==> src/rtl/eq_seq_pkg.sv <==
// rtl/eq_seq_pkg.sv - shared types and helpers for the serial equality sequencer
package eq_seq_pkg;

  typedef enum logic [1:0] {
    IDLE = 2'd0,
    RUN  = 2'd1,
    DONE = 2'd2
  } state_t;

  typedef struct packed {
    logic x1;
    logic y1;
    logic x2;
    logic y2;
  } pair_t;

  // Index width for np pairs; a single pair still needs one index bit.
  function automatic int idx_width(input int np);
    return (np > 1) ? $clog2(np) : 1;
  endfunction

endpackage

==> src/rtl/eq_pair_mux.sv <==
// rtl/eq_pair_mux.sv - selects bit-pair idx of both operands for the slice
module eq_pair_mux
  import eq_seq_pkg::*;
#(
  parameter int WIDTH = 16,
  parameter int IDXW  = 3
) (
  input  logic [WIDTH-1:0] a,
  input  logic [WIDTH-1:0] b,
  input  logic [IDXW-1:0]  idx,
  output pair_t            pair
);

  localparam int NP = WIDTH / 2;

  logic [NP-1:0][1:0] a_pairs;
  logic [NP-1:0][1:0] b_pairs;

  always_comb begin
    a_pairs = a;
    b_pairs = b;
    pair.x1 = a_pairs[idx][0];
    pair.y1 = b_pairs[idx][0];
    pair.x2 = a_pairs[idx][1];
    pair.y2 = b_pairs[idx][1];
  end

endmodule

==> src/rtl/eq_slice_seq.sv <==
// rtl/eq_slice_seq.sv - walks two words LSB-first through an external 2-bit equality slice
module eq_slice_seq
  import eq_seq_pkg::*;
#(
  parameter  int WIDTH      = 16,
  parameter  int EARLY_EXIT = 1,
  localparam int NP         = WIDTH / 2,
  localparam int IDXW       = idx_width(NP)
) (
  input  logic            clk,
  input  logic            rst_n,
  input  logic            start_valid,
  output logic            start_ready,
  input  logic [WIDTH-1:0] word_a,
  input  logic [WIDTH-1:0] word_b,
  output logic            slice_x1,
  output logic            slice_y1,
  output logic            slice_x2,
  output logic            slice_y2,
  input  logic            slice_a,
  output logic            busy,
  output logic            done,
  output logic            equal,
  output logic [IDXW-1:0] mismatch_idx
);

  localparam logic [IDXW-1:0] LAST_IDX = IDXW'(NP - 1);

  state_t          state;
  state_t          state_nxt;
  logic [IDXW-1:0] idx;
  logic [WIDTH-1:0] a_q;
  logic [WIDTH-1:0] b_q;
  logic            match;
  pair_t           pair;
  logic            stop;

  eq_pair_mux #(
    .WIDTH (WIDTH),
    .IDXW  (IDXW)
  ) u_pair_mux (
    .a    (a_q),
    .b    (b_q),
    .idx  (idx),
    .pair (pair)
  );

  always_comb begin
    state_nxt   = state;
    start_ready = 1'b0;
    busy        = 1'b0;
    done        = 1'b0;
    slice_x1    = 1'b0;
    slice_y1    = 1'b0;
    slice_x2    = 1'b0;
    slice_y2    = 1'b0;
    stop        = ((EARLY_EXIT != 0) && !slice_a) || (idx == LAST_IDX);
    case (state)
      IDLE: begin
        start_ready = 1'b1;
        if (start_valid) state_nxt = RUN;
      end
      RUN: begin
        busy     = 1'b1;
        slice_x1 = pair.x1;
        slice_y1 = pair.y1;
        slice_x2 = pair.x2;
        slice_y2 = pair.y2;
        if (stop) state_nxt = DONE;
      end
      DONE: begin
        done      = 1'b1;
        state_nxt = IDLE;
      end
      default: state_nxt = IDLE;
    endcase
  end

  always_ff @(posedge clk) begin
    if (!rst_n) begin
      state        <= IDLE;
      idx          <= '0;
      a_q          <= '0;
      b_q          <= '0;
      match        <= 1'b0;
      equal        <= 1'b0;
      mismatch_idx <= '0;
    end else begin
      state <= state_nxt;
      case (state)
        IDLE: begin
          if (start_valid) begin
            a_q          <= word_a;
            b_q          <= word_b;
            idx          <= '0;
            match        <= 1'b1;
            equal        <= 1'b0;
            mismatch_idx <= '0;
          end
        end
        RUN: begin
          // Only the first mismatching pair is recorded.
          if (!slice_a && match) begin
            mismatch_idx <= idx;
            match        <= 1'b0;
          end
          if (stop) equal <= match & slice_a;
          else      idx   <= idx + IDXW'(1);
        end
        default: ;
      endcase
    end
  end

endmodule

==> config.mk <==
export PLATFORM = ihp-sg13g2
export DESIGN_NAME = eq_slice_seq
export DESIGN_NICKNAME = d
export VERILOG_FILES = /design/src/rtl/eq_seq_pkg.sv /design/src/rtl/eq_pair_mux.sv /design/src/rtl/eq_slice_seq.sv
export SDC_FILE = /design/constraint.sdc
export NUM_CORES = 1
export LEC_CHECK = 0
export BUFFER_PORTS_ARGS = -buffer_cell sg13g2_buf_2
export CAP_MARGIN = 5
export CORE_MARGIN = 24
export CORE_UTILIZATION = 30
export CTS_CLUSTER_DIAMETER = 60
export CTS_CLUSTER_SIZE = 6
export DETAILED_ROUTE_END_ITERATION = 7
export GPL_ROUTABILITY_DRIVEN = 1
export GPL_TIMING_DRIVEN = 1
export PLACE_DENSITY_LB_ADDON = 0.05
export SYNTH_ARGS = -nofsm -noshare
export SYNTH_HDL_FRONTEND = slang
export SYNTH_SLANG_ARGS = --single-unit
export TNS_END_PERCENT = 100
==> constraint.sdc <==
create_clock -name clk -period 0.9 [get_ports clk]
set_input_delay 0.09 -clock clk [delete_from_list [all_inputs] [get_ports clk]]
set_output_delay 0.09 -clock clk [all_outputs]
set_load 0.03 [all_outputs]
==> impl_metrics.env, run 1 <==
export IMPL_status="finished, violations left"
export IMPL_failed_checks="setup timing"
export IMPL_r2r_slack_ns=-0.08
export IMPL_finalHoldViolCount=0
export IMPL_die_y_microns=170
export IMPL_place_congestion=0.486
export IMPL_hp_class="primary input to flop"
export IMPL_yosysWarnings=1
export IMPL_layout_nets=411
export IMPL_ctsHoldBuffers=0
export IMPL_num_fill_cells=903
export IMPL_area_growth_pct=38.3
export IMPL_ys_top_cells_by_area="dfrbpq_1, a21oi_2, nand3_1"
export IMPL_crit_path_max_incr_delay_ns=0.21
export IMPL_setup_viol=41
export IMPL_syn_area_per_cell_sq_um=18.2
export IMPL_clock_sinks=42
export IMPL_place_area_sq_mm=0.00533
export IMPL_synth_area_leader_cell="dfrbpq_1"
export IMPL_cts_root_buffer="buf_4"
export IMPL_post_synth_instance_area_sq_mm=0.00444
export IMPL_max_freq_ghz=0.868
export IMPL_path_class="flop to primary output"
export IMPL_dieWidth_microns=170
export IMPL_drc_errors=0
export IMPL_crit_required_ns=0.81
export IMPL_critPathTopFamily="buffers and inverters"
export IMPL_period_minus_slack_ns=1.15
export IMPL_drtIter0Drc=36
export IMPL_fanout_violations=0
export IMPL_ios=47
export IMPL_post_route_util_pct=43.2
export IMPL_syn_inst=244
export IMPL_cts_tree="done"
export IMPL_io_buffers=46
export IMPL_rsz0062_at_grt="yes"
export IMPL_endpoint_kind="primary output"
export IMPL_initial_core_util_pct=31.2
export IMPL_relSlewSlack_pct=92.5
export IMPL_cap_violations=0
export IMPL_grt_max_degree=9
export IMPL_grt_use_total_pct=4.47
export IMPL_final_cell_mix="buf_2, tiehi, dfrbpq_1, nand3_1"
export IMPL_finalCritPeriodShare_pct=128
export IMPL_p_leak_nw=544
export IMPL_h_tree_depth=3
export IMPL_ys_ff_latch=42
export IMPL_crit_path_max_fanout=7
export IMPL_drive_above_1_share_pct=45.4
export IMPL_antennaDiodeCount=0
export IMPL_fin_hold_ws_ns=0.0430
export IMPL_cp_arrival_ns=1.06
export IMPL_die_area_sq_mm=0.0288
export IMPL_crit_chain="buf_8 > buf_8 > nand2b_1 > o21ai_1 > mux4_1 > nor2_1 > buf_4"
export IMPL_cpMostUsedCell="buf_8"
export IMPL_clock_path_buffers=2
export IMPL_grt_pass1_vias=2165
export IMPL_tightest_slew_ns=0.187
export IMPL_synth_cell_types=29
export IMPL_fin_skew_ns=0.00396
export IMPL_fin_area_sq_mm=0.00614
export IMPL_ant_nets=0
export IMPL_antenna_found_initial=0
export IMPL_grt_overflow=0
export IMPL_worst_path_buf_inv=3
export IMPL_avgViaCountPerCell=4.99
export IMPL_core_area_sq_mm=0.0142
export IMPL_vdd_drop_max_uv=10000
export IMPL_dr_pass1_iters=4
export IMPL_taps=0
export IMPL_layout_setup_ws_ns=-0.252
export IMPL_rows=31
export IMPL_layout_commonest_cell="buf_2"
export IMPL_synth_top_area_share_pct=46.3
export IMPL_dp_hpwl_mm=7.11
export IMPL_clock_latency_ns=0.23
export IMPL_start_kind="flop"
export IMPL_finalMaxSlewViolations=0
export IMPL_routedWlPerCell_microns=23.9
export IMPL_grt_pass1_wl_mm=14.1
export IMPL_seq_area_frac_synth_pct=46.3
export IMPL_cts_buffers=9
export IMPL_finalWirelength_mm=9.06
export IMPL_vias=1890
export IMPL_path_clk_slew_ns=0.05
export IMPL_p_per_area_mw_per_mm2=687
export IMPL_slowest_stage="dfrbpq_2"
export IMPL_synthFlopType="dfrbpq_1"
## state kept, by name, summed over array words and instances (netlist names)
register      cells
b_q              16
idx               3
state             2
match             1
equal             1
a_q              16
mismatch_idx      3
## path summary, 6_finish.rpt
path         startpoint        to  cells after the start
min reg2reg      b_q[1]    b_q[1]                      2
min           word_a[5]    a_q[5]                      3
max              idx[1]  slice_y2                      7
max reg2reg    state[1]  state[0]                      6
## cell type report
cell class / count / area [sq um] / area share, %
Multi-Input combinational cell: 173 / 1960 / 32.0
Inverter: 6 / 47.2 / 0.768
Tie cell: 42 / 305 / 4.96
Timing Repair Buffer: 101 / 1600 / 26.1
Clock inverter: 6 / 32.7 / 0.532
Clock buffer: 9 / 131 / 2.13
Sequential cell: 42 / 2060 / 33.6
## worst min-delay path, stage by stage
cell,delay [ns]
buf_2,0.06
nand3_1,0.04
a21oi_2,0.05
## metrics by stage
stage               setup WS (ns)  TNS (ns)  instances  power (mW)
global placement          -0.0708    -0.179        350        3.22
global route               -0.343     -4.15        379        4.41
CTS                        -0.279     -1.97        373        4.17
finish                     -0.252     -1.80        379        4.22
floorplan                 0.00482         0        285        3.07
detailed placement        -0.0781    -0.304        350        3.22
## where the power goes
part           internal (mW)  switching, mW
sequential              2.64         0.0439
clock                  0.388          0.439
combinational          0.412          0.297
total                   3.44          0.780
## cell usage after synthesis (all sizes together), types with 2 or more instances
library cell / number
a21o: 2
a221oi: 2
inv: 6
a21oi: 37
o21ai: 21
buf: 22
nor3: 2
nand2: 39
nand2b: 18
mux4: 4
nor2: 5
nor2b: 3
nand3: 36
nand3b: 2
dfrbpq: 42
## cells by family after synthesis
| logic type | count (synthesis) | share of synthesized area [%] |
|---|---|---|
| and+or+nand+nor | 107 | 23.1 |
| AOI/OAI and AO/OA | 62 | 16.5 |
| DFF | 42 | 46.3 |
| buffers and inverters | 28 | 10.5 |
| muxes | 4 | 3.43 |
| other | 1 | 0.163 |
## layer usage
| metal | wire [microns] | share of wire (%) | track usage [%] | vias to the layer above |
|---|---|---|---|---|
| Metal1 | - | - | - | 1096 |
| Metal2 | 4770 | 53 | 10.2 | 784 |
| Metal3 | 4270 | 47 | 7.88 | 6 |
| Metal4 | 4 | 0.044 | 0 | 4 |
| Metal5 | 19 | 0.21 | 0 | - |
## repair_timing
item,CTS,global route
setup endpoints to repair,25,47
setup buffers,10,8
pin swaps,19,24
hold endpoints to repair,0,0
resized for setup,32,30
No activity file was read; power rests on OpenSTA's default activity.
==> run 2, diff against run 1 <==
--- a/config.mk
+++ b/config.mk
@@ -5,10 +5,10 @@
 export SDC_FILE = /design/constraint.sdc
 export NUM_CORES = 1
 export LEC_CHECK = 0
-export BUFFER_PORTS_ARGS = -buffer_cell sg13g2_buf_2
+export BUFFER_PORTS_ARGS = -buffer_cell sg13g2_buf_4
 export CAP_MARGIN = 5
 export CORE_MARGIN = 24
-export CORE_UTILIZATION = 30
+export CORE_UTILIZATION = 40
 export CTS_CLUSTER_DIAMETER = 60
 export CTS_CLUSTER_SIZE = 6
 export DETAILED_ROUTE_END_ITERATION = 7
==> impl_metrics.env, run 2 (same netlist as run 1, synthesis figures left out) <==
export IMPL_grt_use_total_pct=5.09
export IMPL_final_cell_mix="buf_4, tiehi, dfrbpq_1, nand3_1, nand2_2"
export IMPL_cp_arrival_ns=1.03
export IMPL_setup_tns_final_ns=-1.30
export IMPL_rows=27
export IMPL_place_congestion=0.479
export IMPL_path_class="flop to primary output"
export IMPL_io_buffers=46
export IMPL_tightest_slew_ns=0.226
export IMPL_finalNonFillerCells=383
export IMPL_grt_pass1_vias=2092
export IMPL_ios=47
export IMPL_routedWlPerCell_microns=22.4
export IMPL_finalCritPeriodShare_pct=125
export IMPL_crit_path_max_fanout=7
export IMPL_ctsHoldBuffers=0
export IMPL_endpoint_kind="primary output"
export IMPL_start_kind="flop"
export IMPL_rsz0062_at_grt="yes"
export IMPL_grt_max_degree=9
export IMPL_drc_errors=0
export IMPL_dieWidth_microns=153
export IMPL_grt_overflow=0
export IMPL_fin_skew_ns=0.00501
export IMPL_dp_hpwl_mm=6.83
export IMPL_max_freq_ghz=0.890
export IMPL_clock_sinks=42
export IMPL_setup_viol=10
export IMPL_num_fill_cells=621
export IMPL_top_regs="a_q x16, b_q x16"
export IMPL_cts_buffers=9
export IMPL_initial_core_util_pct=41.4
export IMPL_p_per_area_mw_per_mm2=689
export IMPL_failed_checks="setup timing"
export IMPL_vias=1942
export IMPL_die_area_sq_mm=0.0235
export IMPL_dpl_cell_count=356
export IMPL_layout_commonest_cell="buf_4"
export IMPL_ant_nets=0
export IMPL_finalMaxSlewViolations=0
export IMPL_core_area_sq_mm=0.0107
export IMPL_hp_class="primary input to flop"
export IMPL_vdd_drop_max_uv=6830
export IMPL_finalWirelength_mm=8.58
export IMPL_antenna_found_initial=0
export IMPL_die_y_microns=153
export IMPL_r2r_slack_ns=-0.10
export IMPL_taps=0
export IMPL_pre_cts_ws_ns=-0.0843
export IMPL_fanout_violations=0
export IMPL_clock_path_buffers=2
export IMPL_path_clk_slew_ns=0.04
export IMPL_area_growth_pct=36.4
export IMPL_finalHoldViolCount=0
export IMPL_relSlewSlack_pct=91.0
export IMPL_layout_setup_ws_ns=-0.224
export IMPL_h_tree_depth=3
export IMPL_p_leak_nw=328
export IMPL_grt_pass1_wl_mm=13.4
export IMPL_cts_tree="done"
export IMPL_clock_latency_ns=0.23
export IMPL_avgViaCountPerCell=5.07
export IMPL_status="finished, violations left"
export IMPL_cts_root_buffer="buf_4"
export IMPL_period_minus_slack_ns=1.12
export IMPL_total_power_mw=4.17
export IMPL_drtIter0Drc=91
export IMPL_drive_above_1_share_pct=41.3
export IMPL_cap_violations=0
export IMPL_crit_required_ns=0.81
export IMPL_layout_nets=415
export IMPL_dr_pass1_iters=4
export IMPL_antennaDiodeCount=0
## run 2: changes by cell type in the layout (fill, tap and decap cells not counted), moves of 2 or more
cell     delta
buf_16      -5
nor2_2      -2
nor2_1      +2
buf_4      +44
a21oi_1     +4
buf_1      +13
a21oi_2     -4
buf_2      -39
buf_8       -9
## run 2: final timing paths
check | start | end | depth (start not counted)
min reg2reg | b_q[7] | b_q[7] | 2
max reg2reg | idx[1] | equal | 7
min | rst_n | state[1] | 2
max | idx[1] | slice_y1 | 6
## run 2: area by class of cell
class | instances | area, sq um | share of cell area (%)
inverters | 6 | 47.2 | 0.779
repair buffers | 105 | 1540 | 25.5
clock buffers | 9 | 131 | 2.16
flip-flops and latches | 42 | 2060 | 34.1
tie cells | 42 | 305 | 5.03
multi-input cells | 173 | 1930 | 31.9
clock inverters | 6 | 32.7 | 0.539
## run 2: critical path, cell delays in order (launching register included)
cell,delay [ns]
dfrbpq_2,0.21
buf_2,0.11
nand2b_1,0.05
o21ai_1,0.06
mux4_1,0.20
nor2_1,0.06
buf_4,0.12
## run 2: metrics by stage
step	util, %	hold WS (ns)	cell area, sq um
6_report	56.5	0.0295	6060
5_1_grt	56.5	0.0115	6060
4_1_cts	53.2	0.0203	5710
3_5_place_dp	51.1	0.268	5490
3_3_place_gp	51.1	0.267	5480
2_1_floorplan	-	0.180	4740
## run 2: per-layer routing
layer   part of all wire [%]  wire length [microns]  up-vias  GRT usage, %
Metal1                     -                      -     1109             -
Metal2                    54                   4620      831          12.4
Metal4                 0.012                      1        0             0
Metal3                    46                   3960        2          8.38
Metal5                     0                      0        -             0
## run 2: what timing repair did
action                     CTS  global route
gates resized for setup     12            33
setup buffers                2            12
pin swaps                    3            38
setup endpoints to repair   15            42
## run 2: power by group
group	total, mW	internal [mW]	switching, mW
logic	0.647	0.369	0.277
registers	2.68	2.64	0.0453
clock network	0.841	0.388	0.453
==> run 3, diff against run 2 <==
==> constraint.sdc (replaced) <==
create_clock -name clk -period 1.4 [get_ports clk]
set_input_delay 0.14 -clock clk [delete_from_list [all_inputs] [get_ports clk]]
set_output_delay 0.14 -clock clk [all_outputs]
set_load 0.03 [all_outputs]
==> impl_metrics.env, run 3 (same netlist as run 1, synthesis figures left out) <==
export IMPL_die_area_sq_mm=0.0235
export IMPL_cts_root_buffer="buf_4"
export IMPL_layout_nets=388
export IMPL_status="complete, no violations"
export IMPL_ios=47
export IMPL_drtIter0Drc=120
export IMPL_cp_arrival_ns=1.13
export IMPL_multi_input_area_sq_mm=0.00191
export IMPL_grt_pass1_wl_mm=12.7
export IMPL_ctsHoldBuffers=0
export IMPL_finalCritPeriodShare_pct=91.0
export IMPL_core_area_sq_mm=0.0107
export IMPL_hold_depth=3
export IMPL_fanout_violations=0
export IMPL_clock_path_buffers=2
export IMPL_num_fill_cells=660
export IMPL_total_power_mw=2.56
export IMPL_dr_pass1_iters=3
export IMPL_relSlewSlack_pct=89.7
export IMPL_grt_max_degree=9
export IMPL_antennaDiodeCount=0
export IMPL_final_cell_mix="buf_4, tiehi, dfrbpq_1, nand3_1, nand2_2"
export IMPL_drc_errors=0
export IMPL_setup_viol=0
export IMPL_start_kind="flop"
export IMPL_clock_sinks=42
export IMPL_routedWlPerCell_microns=23.3
export IMPL_place_congestion=0.481
export IMPL_antenna_found_initial=0
export IMPL_dieWidth_microns=153
export IMPL_path_clk_slew_ns=0.05
export IMPL_taps=0
export IMPL_vdd_drop_max_uv=11100
export IMPL_period_minus_slack_ns=1.27
export IMPL_initial_core_util_pct=41.4
export IMPL_rsz0062_at_grt="no"
export IMPL_vias=1840
export IMPL_clock_latency_ns=0.23
export IMPL_cts_buffers=9
export IMPL_regArea_sq_mm=0.00206
export IMPL_finalMaxSlewViolations=0
export IMPL_grt_overflow=0
export IMPL_max_freq_ghz=0.785
export IMPL_drive_above_1_share_pct=34.6
export IMPL_setup_tns_final_ns=0
export IMPL_reg2reg_depth=5
export IMPL_top_regs="a_q x16, b_q x16"
export IMPL_dp_hpwl_mm=6.62
export IMPL_tightest_slew_ns=0.258
export IMPL_p_leak_nw=355
export IMPL_avgViaCountPerCell=5.17
export IMPL_area_growth_pct=21.8
export IMPL_endpoint_kind="primary output"
export IMPL_grt_use_total_pct=4.88
export IMPL_cts_tree="done"
export IMPL_finalWirelength_mm=8.28
export IMPL_hp_class="primary input to flop"
export IMPL_path_class="flop to primary output"
export IMPL_io_buffers=46
export IMPL_ant_nets=0
export IMPL_cap_violations=0
export IMPL_p_per_area_mw_per_mm2=473
export IMPL_crit_path_max_fanout=8
export IMPL_finalHoldViolCount=0
export IMPL_fin_skew_ns=0.00547
export IMPL_layout_commonest_cell="buf_4"
export IMPL_grt_pass1_vias=2028
export IMPL_crit_required_ns=1.26
export IMPL_die_y_microns=153
export IMPL_rows=27
export IMPL_postCtsSetupBuffers=0
export IMPL_h_tree_depth=3
run 3: path summary, 6_finish.rpt:
check	from	endpoint	slack, ns
worst max-delay path	idx[1]	slice_x2	0.13
worst min-delay path	word_b[10]	b_q[10]	0.08
worst max register to register	state[0]	a_q[11]	0.31
worst min register to register	b_q[4]	b_q[4]	0.30
run 3: routing by layer:
metal	routed length, microns	GRT usage, %	share of wire [%]	vias up
Metal5	0	0	0	-
Metal4	52	0	0.63	0
Metal3	3880	8.22	47	8
Metal2	4350	11.6	52	776
Metal1	-	-	-	1056
run 3: what timing repair did:
item,4_1_cts,5_1_grt
gates resized for setup,0,4
setup endpoints to repair,0,4
hold endpoints to repair,0,0
run 3: stage by stage:
step / utilization [%] / std cells / instance area [sq um] / setup slack, ns / hold WS, ns
after floorplan: - / 285 / 4740 / 0.455 / 0.230
after global placement: 48.8 / 341 / 5240 / 0.273 / 0.288
after detailed placement: 48.8 / 341 / 5240 / 0.281 / 0.288
after CTS: 50.3 / 356 / 5400 / 0.0173 / 0.0718
after global routing: 50.4 / 356 / 5410 / 0.0147 / 0.0567
final: 50.4 / 356 / 5410 / 0.126 / 0.0833
run 3: critical path, stage by stage (launching register included):
cell and delay [ns]:
dfrbpq_2 0.22, buf_2 0.13, nand2b_1 0.07, o21ai_1 0.06
mux4_1 0.19, nor2_1 0.09, buf_4 0.14
run 3: report_power, final:
part           switching, mW  internal, mW
combinational          0.157         0.142
sequential            0.0288          1.69
clock                  0.286         0.249
run 3: layout make-up:
type	instances	share of cell area, %
clock inverters	6	0.604
inverters	6	0.872
flip-flops and latches	42	38.1
multi-input cells	173	35.3
clock buffers	9	2.42
repair buffers	78	17.1
tie cells	42	5.64
